==> config.mk <==
export PLATFORM = ihp-sg13g2
export DESIGN_NAME = mips_cpu_mem_arbiter
export DESIGN_NICKNAME = d
export VERILOG_FILES = /design/src/rtl/mips_cpu_pkg.sv /design/src/rtl/mips_cpu_mem_arbiter.sv
export SDC_FILE = /design/constraint.sdc
export NUM_CORES = 1
export LEC_CHECK = 0
export BUFFER_PORTS_ARGS = -buffer_cell sg13g2_buf_2
export CORE_ASPECT_RATIO = 1.25
export CORE_MARGIN = 25
export CORE_UTILIZATION = 46
export CTS_CLUSTER_SIZE = 6
export DETAILED_ROUTE_END_ITERATION = 6
export GPL_TIMING_DRIVEN = 0
export PLACE_DENSITY = 0.9
export SLEW_MARGIN = 20
export SYNTH_ARGS = -nofsm -noshare
export SYNTH_HDL_FRONTEND = slang
export SYNTH_SLANG_ARGS = --single-unit
==> constraint.sdc <==
create_clock -name clk -period 1.32 [get_ports clk]
set_input_delay 0.198 -clock clk [delete_from_list [all_inputs] [get_ports clk]]
set_output_delay 0.198 -clock clk [all_outputs]
set_load 0.01 [all_outputs]
==> src/rtl/mips_cpu_pkg.sv <==
`default_nettype none
// ============================================================================
// Module   : mips_cpu_pkg
// Purpose  : Shared arbiter state encoding and byte-lane constants.
// Revision : 1.0
// ============================================================================
package mips_cpu_pkg;

  typedef enum logic [2:0] {
    ST_FETCH  = 3'd0,
    ST_DECODE = 3'd1,
    ST_DATA   = 3'd2,
    ST_COMMIT = 3'd3,
    ST_HALT   = 3'd4
  } arb_state_t;

  localparam logic [3:0] BYTEEN_ALL  = 4'b1111;
  localparam logic [3:0] BYTEEN_NONE = 4'b0000;

endpackage : mips_cpu_pkg
`default_nettype wire

==> src/rtl/mips_cpu_mem_arbiter.sv <==
`default_nettype none
// ============================================================================
// Module   : mips_cpu_mem_arbiter
// Purpose  : Sequences one shared bus between the CPU fetch and data ports and
//            releases one CPU clock-enable pulse per completed instruction.
// Revision : 1.0
// ============================================================================
module mips_cpu_mem_arbiter
  import mips_cpu_pkg::*;
#(
  parameter logic [31:0] RESET_VECTOR = 32'hBFC00000
) (
  input  logic        clk,
  input  logic        reset,
  input  logic        cpu_active,
  input  logic [31:0] instr_address,
  output logic [31:0] instr_readdata,
  output logic        cpu_clk_enable,
  input  logic [31:0] data_address,
  input  logic        data_read,
  input  logic        data_write,
  input  logic [31:0] data_writedata,
  output logic [31:0] data_readdata,
  output logic [31:0] bus_address,
  output logic        bus_read,
  output logic        bus_write,
  output logic [3:0]  bus_byteenable,
  output logic [31:0] bus_writedata,
  input  logic        bus_waitrequest,
  input  logic [31:0] bus_readdata
);

  arb_state_t  r_state;
  arb_state_t  w_next_state;
  logic        r_is_write;
  logic [31:0] r_instr;
  logic [31:0] r_data;

  // The reset vector is informational; the CPU owns its own PC.
  logic w_unused_reset_vector;
  assign w_unused_reset_vector = ^RESET_VECTOR;

  always_ff @(posedge clk) begin
    if (reset) begin
      r_state <= ST_FETCH;
    end else begin
      r_state <= w_next_state;
    end
  end

  always_comb begin
    w_next_state = r_state;
    case (r_state)
      ST_FETCH: begin
        if (!bus_waitrequest) begin
          w_next_state = ST_DECODE;
        end
      end
      ST_DECODE: begin
        if (data_read || data_write) begin
          w_next_state = ST_DATA;
        end else begin
          w_next_state = ST_COMMIT;
        end
      end
      ST_DATA: begin
        if (!bus_waitrequest) begin
          w_next_state = ST_COMMIT;
        end
      end
      ST_COMMIT: begin
        w_next_state = cpu_active ? ST_FETCH : ST_HALT;
      end
      ST_HALT: begin
        w_next_state = ST_HALT;
      end
      default: begin
        w_next_state = ST_FETCH;
      end
    endcase
  end

  // Write wins when the CPU raises both requests; the choice is frozen in
  // DECODE so the strobe cannot change while the bus is stalling.
  always_ff @(posedge clk) begin
    if (reset) begin
      r_instr    <= '0;
      r_data     <= '0;
      r_is_write <= 1'b0;
    end else begin
      case (r_state)
        ST_FETCH: begin
          if (!bus_waitrequest) begin
            r_instr <= bus_readdata;
          end
        end
        ST_DECODE: begin
          r_is_write <= data_write;
        end
        ST_DATA: begin
          if (!bus_waitrequest && !r_is_write) begin
            r_data <= bus_readdata;
          end
        end
        default: begin
        end
      endcase
    end
  end

  assign instr_readdata = r_instr;
  assign data_readdata  = r_data;

  // Outputs are forced low while reset is held so an abandoned transfer
  // drops its strobes immediately.
  always_comb begin
    bus_address    = '0;
    bus_read       = 1'b0;
    bus_write      = 1'b0;
    bus_byteenable = BYTEEN_NONE;
    bus_writedata  = '0;
    cpu_clk_enable = 1'b0;
    if (!reset) begin
      case (r_state)
        ST_FETCH: begin
          bus_address    = instr_address;
          bus_read       = 1'b1;
          bus_byteenable = BYTEEN_ALL;
        end
        ST_DATA: begin
          bus_address    = data_address;
          bus_byteenable = BYTEEN_ALL;
          if (r_is_write) begin
            bus_write     = 1'b1;
            bus_writedata = data_writedata;
          end else begin
            bus_read = 1'b1;
          end
        end
        ST_COMMIT: begin
          cpu_clk_enable = 1'b1;
        end
        default: begin
        end
      endcase
    end
  end

endmodule : mips_cpu_mem_arbiter
`default_nettype wire
==> results of run 1 <==
## cells by family after synthesis
family / Yosys count
other: 1
AOI/OAI and AO/OA: 68
DFF: 68
xor gates and xnor gates: 1
muxes: 32
and+or+nand+nor: 244
buffers and inverters: 43
## per-layer routing
layer | vias up | share of wire [%] | wire [um] | GRT usage (%)
Metal1 | 2286 | - | - | -
Metal2 | 2341 | 52 | 15200 | 32.0
Metal3 | 264 | 40 | 11800 | 16.6
Metal4 | 2 | 8.0 | 2350 | 0.821
Metal5 | - | 0.024 | 7 | 0
## metrics by stage
stage	std cells	power, mW	area [sq um]	setup TNS, ns	setup WS [ns]
4_1_cts	873	5.60	11800	-4.83	-0.117
3_3_place_gp	791	3.75	10100	0	0.0304
3_5_place_dp	827	3.82	10300	-20.19	-0.386
6_report	877	5.68	12000	-6.63	-0.165
2_1_floorplan	524	3.40	7650	0	0.226
5_1_grt	877	5.86	12000	-10.44	-0.220
## worst max path at each step
stage / startpoint / endpoint / depth (start not counted)
2_1_floorplan: reset / bus_writedata[22] / 6
3_3_place_gp: r_state[0] / data_readdata[6] / 4
3_5_place_dp: r_state[0] / data_readdata[7] / 6
4_1_cts: r_state[1] / bus_writedata[22] / 8
5_1_grt: r_state[2] / bus_writedata[22] / 6
6_report: r_state[2] / bus_writedata[22] / 6
## layout by cell type, fill, tap and decap left out, drive strengths merged, types with 2 or more instances in the layout
| master | count |
|---|---|
| nand2b | 34 |
| nor2 | 4 |
| nor4 | 2 |
| or3 | 2 |
| nor3 | 4 |
| a21oi | 67 |
| nor2b | 65 |
| mux2 | 32 |
| buf | 383 |
| and2 | 32 |
| tiehi | 68 |
| nand2 | 99 |
| inv | 13 |
| dfrbpq | 68 |
## power groups by stage
stage,Sequential [mW],Combinational [mW],Clock [mW]
after detailed placement,2.98,0.842,0
after floorplan,2.99,0.405,0
after global placement,2.97,0.779,0
after CTS,2.95,1.06,1.58
after global routing,2.96,1.21,1.69
final,2.95,1.14,1.58
## sequential cells by signal, summed over array words and instances, names as in the netlist
register / cells
instr_readdata: 32
data_readdata: 32
r_is_write: 1
r_state: 3
## area by class of cell
cell class	count	area share, %
Inverter	1	0.0604
Tie cell	68	4.10
Clock inverter	12	0.543
Timing Repair Buffer	326	28.9
Buffer	40	6.23
Clock buffer	17	3.26
Sequential cell	68	27.7
Multi-Input combinational cell	345	29.2
## critical path: stages, from the launching register on
cell and delay [ns]:
dfrbpq_2 0.20, or3_2 0.20, nor2_2 0.16, buf_8 0.13, buf_2 0.08, and2_2 0.12, buf_8 0.08
## timing repair
item,CTS,global route
endpoints found under the setup margin,126,114
cloned,0,0
hold buffers,0,0
gates resized for setup,124,31
pin swaps,39,12
setup buffers,18,8
==> impl_metrics.json, run 1 <==
{
  "cts.path.max_buffers": 2,
  "setup_ws_ns": -0.165,
  "synth_cell_type_count": 25,
  "r2r_setup_slack_ns": 0.02,
  "yosysWarnings": 1,
  "gp_congestion": 0.676,
  "cts_buffers": 17,
  "core_sq_um": 15100,
  "synth_seq_cells": 68,
  "final_nets": 1001,
  "die_area_sq_um": 30600,
  "worstHoldEndpoint": "instr_readdata[7]",
  "status": "finished with violations",
  "final_util_pct": 79.7,
  "area_growth_pct": 67.9,
  "cts_tree": "done",
  "rsz0062_at_grt": "yes",
  "multi_input_area_sq_um": 3510,
  "num_io_pins": 269,
  "power_frac_comb_pct": 20.1,
  "ir_worst_vdd_mv": 7.77,
  "setup_viol": 65,
  "worst_r2r_endpoint": "instr_readdata[4]",
  "dp_hpwl_um": 21300,
  "drive_gt1_share_pct": 46.3,
  "cts-htree-levels": 4,
  "synthXorXnorAreaFrac_pct": 0.203,
  "vias": 4893,
  "seqCellArea_sq_um": 3340,
  "port_buffers": 267,
  "grt_use_total_pct": 11.9,
  "grt_pass1_vias": 4658,
  "timing.fmax_mhz": 673,
  "clkSinkCount": 68,
  "setup.worst_path.class": "reg -> out",
  "diodes": 0,
  "grt_overflow_total": 0,
  "drv_cap": 0,
  "grt_start_max_net_pins": 17,
  "whs_ns": 0.0450,
  "clock_power_share_pct": 27.8,
  "crit_arrival_ns": 1.29,
  "synth_seq_area_share_pct": 46.5,
  "worst_pin_slew_ns": 0.204,
  "worstHoldStart": "bus_readdata[7]",
  "start_util_pct": 47.5,
  "antenna_found_initial": 0,
  "n_tap_cell": 0,
  "period_share_pct": 113,
  "drtPass1Iterations": 4,
  "avgViaCountPerCell": 5.58,
  "muxShareOfSynthArea_pct": 8.16,
  "num_rows": 36,
  "cp_max_fo": 4,
  "clock_skew_ns": 0.00361,
  "min_path_type": "in -> reg",
  "n_fill_cell": 588,
  "maxSlewViolCount": 0,
  "synth_compound_area_share_pct": 8.61,
  "drtIter0Drc": 415,
  "finalHoldViolCount": 0,
  "rr_worst_depth": 8,
  "synth-main-ff-cell": "dfrbpq_1",
  "synth-simple-area-share_pct": 28.9,
  "avgSynthCellArea_sq_um": 15.7,
  "die_w_um": 162,
  "path_clk_slew_ns": 0.04,
  "clk_latency_ns": 0.33,
  "powerDensity_nw_per_um2": 472,
  "synth_common_cells": "99 x nand2_1, 68 x dfrbpq_1, 67 x a21oi_1, 65 x nor2b_1, 34 x nand2b_1",
  "p_int_mw": 4.47,
  "yosys.area.top_type": "dfrbpq_1",
  "cts-root-buf": "buf_4",
  "synth.most_common_cell": "nand2_1",
  "synth_comb_area_leader": "simple AND/OR/NAND/NOR gates",
  "synth.top_cell.area_share_pct": 46.5,
  "syn_area_sq_um": 7160,
  "end_kind": "primary output",
  "routedWlPerCell_um": 33.5,
  "critPathLaunchType": "flop",
  "min_path_cells": 3,
  "power_switching_mw": 1.20,
  "relSlewSlack_pct": 91.8,
  "antenna_left": 0,
  "synthCells": 457,
  "switching_share_pct": 21.2,
  "finalCriticalPeriod_ns": 1.49,
  "rr_startpoint": "r_state[2]",
  "power_frac_seq_pct": 52.0,
  "synth_area_leaders": "dfrbpq_1 47%, nand2_1 10%, a21oi_1 8.5%",
  "die_h_um": 190,
  "drc": 0,
  "grt_pass1_wl_um": 39400,
  "leakage_nw": 315,
  "violations": "fanout limit, setup timing",
  "routed_wl_um": 29400,
  "crit_required_ns": 1.12,
  "drv_fanout": 1
}
(Power assumes the default switching activity.)
==> run 2: changes to the inputs <==
--- a/config.mk
+++ b/config.mk
@@ -5,10 +5,10 @@
 export SDC_FILE = /design/constraint.sdc
 export NUM_CORES = 1
 export LEC_CHECK = 0
+export ABC_AREA = 1
 export BUFFER_PORTS_ARGS = -buffer_cell sg13g2_buf_2
 export CORE_ASPECT_RATIO = 1.25
-export CORE_MARGIN = 25
-export CORE_UTILIZATION = 46
+export CORE_UTILIZATION = 48
 export CTS_CLUSTER_SIZE = 6
 export DETAILED_ROUTE_END_ITERATION = 6
 export GPL_TIMING_DRIVEN = 0
==> impl_metrics.json, run 2 <==
{
  "grt_pass1_vias": 5169,
  "maxSlewViolCount": 0,
  "worstHoldEndpoint": "r_is_write",
  "grt_start_max_net_pins": 17,
  "min_path_type": "in -> reg",
  "layout_commonest_cell": "buf_2",
  "crit_path_start": "r_state[1]",
  "synthXorXnorAreaFrac_pct": 0,
  "grt_pass1_wl_um": 37600,
  "synth.top_cell.area_share_pct": 41.4,
  "grt_overflow_total": 0,
  "yosys.area.top_type": "dfrbpq_1",
  "area_growth_pct": 68.4,
  "critPathLaunchType": "flop",
  "relSlewSlack_pct": 89.1,
  "routed_wl_um": 26800,
  "vias": 5177,
  "clkSinkCount": 68,
  "cts_buffers": 17,
  "die_w_um": 151,
  "cts_hold_buf": 0,
  "rr_worst_depth": 10,
  "antenna_left": 0,
  "synth_seq_area_share_pct": 41.4,
  "cts.path.max_buffers": 2,
  "die_area_sq_um": 27100,
  "dp_hpwl_um": 19100,
  "avgViaCountPerCell": 5.17,
  "ir_worst_vdd_mv": 26.5,
  "period_share_pct": 111,
  "drc": 0,
  "worst_r2r_endpoint": "data_readdata[12]",
  "synth_cell_type_count": 22,
  "cp_max_fo": 8,
  "violations": "fanout limit, setup timing",
  "muxShareOfSynthArea_pct": 0,
  "cpMaxStageDelayCell": "dfrbpq_2",
  "drv_cap": 0,
  "synth_comb_area_leader": "simple AND/OR/NAND/NOR gates",
  "core_sq_um": 16100,
  "finalCriticalPeriod_ns": 1.46,
  "drtIter0Drc": 315,
  "status": "finished with violations",
  "drtPass1Iterations": 5,
  "synth.most_common_cell": "nand2_1",
  "yosysWarnings": 1,
  "path_clk_slew_ns": 0.03,
  "final_nets": 1126,
  "diodes": 0,
  "rr_startpoint": "r_state[1]",
  "synthCells": 564,
  "path_cells": "inv_4, nor3_2, buf_2, inv_4, nor2_2, inv_4, buf_8, buf_16, nor2b_2, buf_2",
  "leakage_nw": 306,
  "num_rows": 37,
  "setup_ws_ns": -0.143,
  "drv_fanout": 1,
  "cpMostUsedCell": "inv_4",
  "worstHoldStart": "data_write",
  "grt_use_total_pct": 12.6,
  "powerDensity_nw_per_um2": 534,
  "end_kind": "primary output",
  "setup_viol": 65,
  "synth_compound_area_share_pct": 4.28,
  "antenna_found_initial": 0,
  "dp_slack_ns": -0.330,
  "finalPower_mw": 7.25,
  "port_buffers": 268,
  "synth_area_leaders": "dfrbpq_1 41%, nand2_1 12%, nor2b_2 9.5%",
  "die_h_um": 180,
  "seqCellArea_sq_um": 3340,
  "clock_skew_ns": 0.00680,
  "synth-main-ff-cell": "dfrbpq_1",
  "start_util_pct": 50.0,
  "cts_tree": "done",
  "multi_input_area_sq_um": 4270,
  "n_tap_cell": 0,
  "cts-root-buf": "buf_8",
  "crit_arrival_ns": 1.26,
  "num_io_pins": 269,
  "timing.fmax_mhz": 684,
  "rsz0062_at_grt": "yes",
  "n_fill_cell": 596,
  "r2r_setup_slack_ns": 0.04,
  "min_path_cells": 3,
  "avgSynthCellArea_sq_um": 14.3,
  "synth_common_cells": "131 x nand2_1, 68 x dfrbpq_1, 67 x nand3_1, 60 x nor2b_2, 39 x inv_1",
  "drive_gt1_share_pct": 53.6,
  "finalHoldViolCount": 0,
  "synth_seq_cells": 68,
  "syn_area_sq_um": 8050,
  "routedWlPerCell_um": 26.7,
  "worst_pin_slew_ns": 0.273,
  "clk_latency_ns": 0.29,
  "crit_required_ns": 1.12,
  "crit_path_max_incr_delay_ns": 0.21,
  "cts-htree-levels": 4,
  "setup.worst_path.class": "reg -> out",
  "layout_common_cells": "284 x buf_2, 72 x nand2_1, 68 x tiehi",
  "synth-simple-area-share_pct": 43.8,
  "gp_congestion": 0.626
}
## run 2: stage by stage
step	util (%)	cell area [sq um]	setup TNS, ns	std cells	hold slack [ns]
2_1_floorplan	-	8530	0	631	0.300
3_3_place_gp	68.1	11000	0	899	0.325
3_5_place_dp	69.9	11300	-14.05	939	0.321
4_1_cts	82.4	13300	-6.00	988	0.100
5_1_grt	84.1	13600	-10.93	1002	0.105
6_report	84.1	13600	-5.79	1002	0.110
## run 2: worst max path at each step
stage                        end  cells after the start  slack (ns)
3_3_place_gp      bus_address[0]                      7        0.16
5_1_grt        bus_writedata[30]                     10       -0.22
2_1_floorplan  bus_writedata[10]                      7        0.32
6_report       bus_writedata[30]                     10       -0.14
4_1_cts        bus_writedata[29]                     10       -0.14
3_5_place_dp     bus_address[27]                      9       -0.33
## run 2: what timing repair did
item                                    4_1_cts  5_1_grt
pin swaps                                    31       28
endpoints found under the hold margin         0        0
cloned                                        0        0
endpoints found under the setup margin      110      112
gates resized for setup                     162       29
setup buffers                                23       17
## run 2: routing by layer
metal	wire, um	global-route usage (%)
Metal5	4	0
Metal4	1330	0.419
Metal3	10600	17.9
Metal2	14900	33.8
## run 2: area by class of cell
type,count,share of cell area [%]
multi-input combinational,409,31.5
clock buffer,17,5.53
sequential,68,24.6
clock inverter,12,0.482
tie,68,3.64
inverter,40,1.74
timing repair buffer,346,27.0
buffer,42,5.54
## run 2: critical path: cells and delay by family, from the launching register on
family,cells,cell delay [ns]
buffers and inverters,7,0.52
flip-flops,1,0.21
AND/OR/NAND/NOR,3,0.25
## run 2: cell families (layout without fill, tap and decap cells)
family,after synthesis,in the layout
buf+inv,86,457
other cells,1,68
simple gates,371,371
flops,68,68
compound gates,38,38
## run 2: where the power goes
group          switching, mW  internal [mW]
combinational          0.707          0.915
clock                  0.742           1.84
sequential            0.0513           2.99
==> run 3: changes to the inputs <==
--- a/config.mk
+++ b/config.mk
@@ -17,3 +17,4 @@
 export SYNTH_ARGS = -nofsm -noshare
 export SYNTH_HDL_FRONTEND = slang
 export SYNTH_SLANG_ARGS = --single-unit
+export TNS_END_PERCENT = 20
==> impl_metrics.json, run 3 (synthesis gave the netlist of run 2 again) <==
{
  "die_w_um": 151,
  "finalHoldViolCount": 0,
  "relSlewSlack_pct": 90.2,
  "power_frac_seq_pct": 42.7,
  "clk_latency_ns": 0.29,
  "area_growth_pct": 63.7,
  "antenna_found_initial": 0,
  "num_io_pins": 269,
  "place_inst": 939,
  "dp_hpwl_um": 19100,
  "die_area_sq_um": 27100,
  "start_util_pct": 50.0,
  "port_buffers": 268,
  "finalNonFillerCells": 991,
  "final_util_pct": 81.8,
  "drtPass1Iterations": 5,
  "grt_overflow_total": 0,
  "crit_required_ns": 1.12,
  "cts_tree": "done",
  "end_kind": "primary output",
  "grt_use_total_pct": 12.3,
  "drive_gt1_share_pct": 52.0,
  "rr_startpoint": "r_state[1]",
  "seqCellArea_sq_um": 3340,
  "power_frac_comb_pct": 21.1,
  "clkSinkCount": 68,
  "routedWlPerCell_um": 25.6,
  "avgViaCountPerCell": 5.07,
  "drtIter0Drc": 267,
  "antenna_left": 0,
  "grt_pass1_vias": 5130,
  "drv_fanout": 1,
  "worstHoldStart": "data_write",
  "cts_hold_buf": 0,
  "path_clk_slew_ns": 0.03,
  "clock_power_share_pct": 36.2,
  "worst_pin_slew_ns": 0.245,
  "finalPower_mw": 7.13,
  "switching_share_pct": 20.5,
  "setup_ws_ns": -0.0928,
  "timing.fmax_mhz": 708,
  "routed_wl_um": 25300,
  "cts_buffers": 17,
  "layout_commonest_cell": "buf_2",
  "min_path_type": "in -> reg",
  "num_rows": 37,
  "setup_viol": 60,
  "leakage_nw": 318,
  "n_tap_cell": 0,
  "core_sq_um": 16100,
  "violations": "fanout limit, setup timing",
  "gp_congestion": 0.626,
  "maxSlewViolCount": 0,
  "powerDensity_nw_per_um2": 541,
  "critPathLaunchType": "flop",
  "die_h_um": 180,
  "rsz0062_at_grt": "yes",
  "diodes": 0,
  "layout_common_cells": "284 x buf_2, 81 x nand2_1, 68 x tiehi",
  "vias": 5028,
  "multi_input_area_sq_um": 4200,
  "finalCriticalPeriod_ns": 1.41,
  "drc": 0,
  "setup.worst_path.class": "reg -> out",
  "grt_start_max_net_pins": 17,
  "period_share_pct": 107,
  "cts.path.max_buffers": 2,
  "cp_max_fo": 8,
  "final_nets": 1115,
  "p_int_mw": 5.67,
  "power_switching_mw": 1.46,
  "cts-htree-levels": 4,
  "n_fill_cell": 643,
  "status": "finished with violations",
  "r2r_setup_slack_ns": 0.07,
  "crit_path_start": "r_state[1]",
  "crit_arrival_ns": 1.21,
  "clock_skew_ns": 0.00646,
  "whs_ns": 0.108,
  "cts-root-buf": "buf_8",
  "drv_cap": 0,
  "grt_pass1_wl_um": 36900,
  "ir_worst_vdd_mv": 28.6
}
run 3: cell types whose count changed in the layout (fill, tap and decap cells not counted), moves of 2 or more:
cell | previous run | this run
nand2_1 | 72 | 81
nand2_2 | 61 | 52
a21oi_1 | 5 | 10
a21oi_2 | 32 | 27
buf_16 | 36 | 31
buf_1 | 64 | 60
buf_8 | 20 | 16
buf_4 | 1 | 3
run 3: worst paths after layout:
| check | endpoint | cells past startpoint |
|---|---|---|
| max reg2reg | data_readdata[12] | 11 |
| min | r_is_write | 3 |
| min reg2reg | r_is_write | 2 |
| max | bus_writedata[24] | 10 |
run 3: stage by stage:
step	worst slack, ns	cell area [sq um]	setup TNS (ns)
final	-0.0928	13200	-3.90
after CTS	-0.135	13100	-5.92
after global routing	-0.164	13200	-8.39
after global placement	0.164	11000	0
after floorplan	0.323	8530	0
after detailed placement	-0.330	11300	-14.05
run 3: routing by layer:
| metal | wire length [um] | vias to the layer above | GRT usage [%] |
|---|---|---|---|
| Metal5 | 0 | - | 0 |
| Metal4 | 1040 | 0 | 0.168 |
| Metal3 | 10200 | 174 | 17.8 |
| Metal2 | 14100 | 2264 | 32.9 |
| Metal1 | - | 2590 | - |
run 3: power by group through the flow:
stage                     clock network [mW]  registers [mW]  logic (mW)
after CTS                               2.60            3.05        1.47
after floorplan                            0            3.08       0.682
after global placement                     0            3.06        1.14
after detailed placement                   0            3.06        1.20
final                                   2.58            3.04        1.50
after global routing                    2.69            3.06        1.61
run 3: critical path: stages, from the launching register on:
cell	delay, ns
dfrbpq_2	0.21
inv_4	0.03
nor3_2	0.08
buf_2	0.11
inv_4	0.03
nor2_2	0.10
inv_4	0.06
buf_8	0.08
buf_16	0.08
nor2b_2	0.05
buf_2	0.09
run 3: what timing repair did:
action                     in CTS  in global routing
resized for setup             138                 19
setup endpoints to repair     110                111
setup buffers                  19                  9
pin swaps                      24                 23
run 3: cell type report:
class | instances | share of cell area (%)
plain buffers | 43 | 5.62
clock buffers | 17 | 5.69
multi-input cells | 409 | 31.9
flip-flops and latches | 68 | 25.3
clock inverters | 12 | 0.496
repair buffers | 334 | 25.4
tie cells | 68 | 3.75
inverters | 40 | 1.79
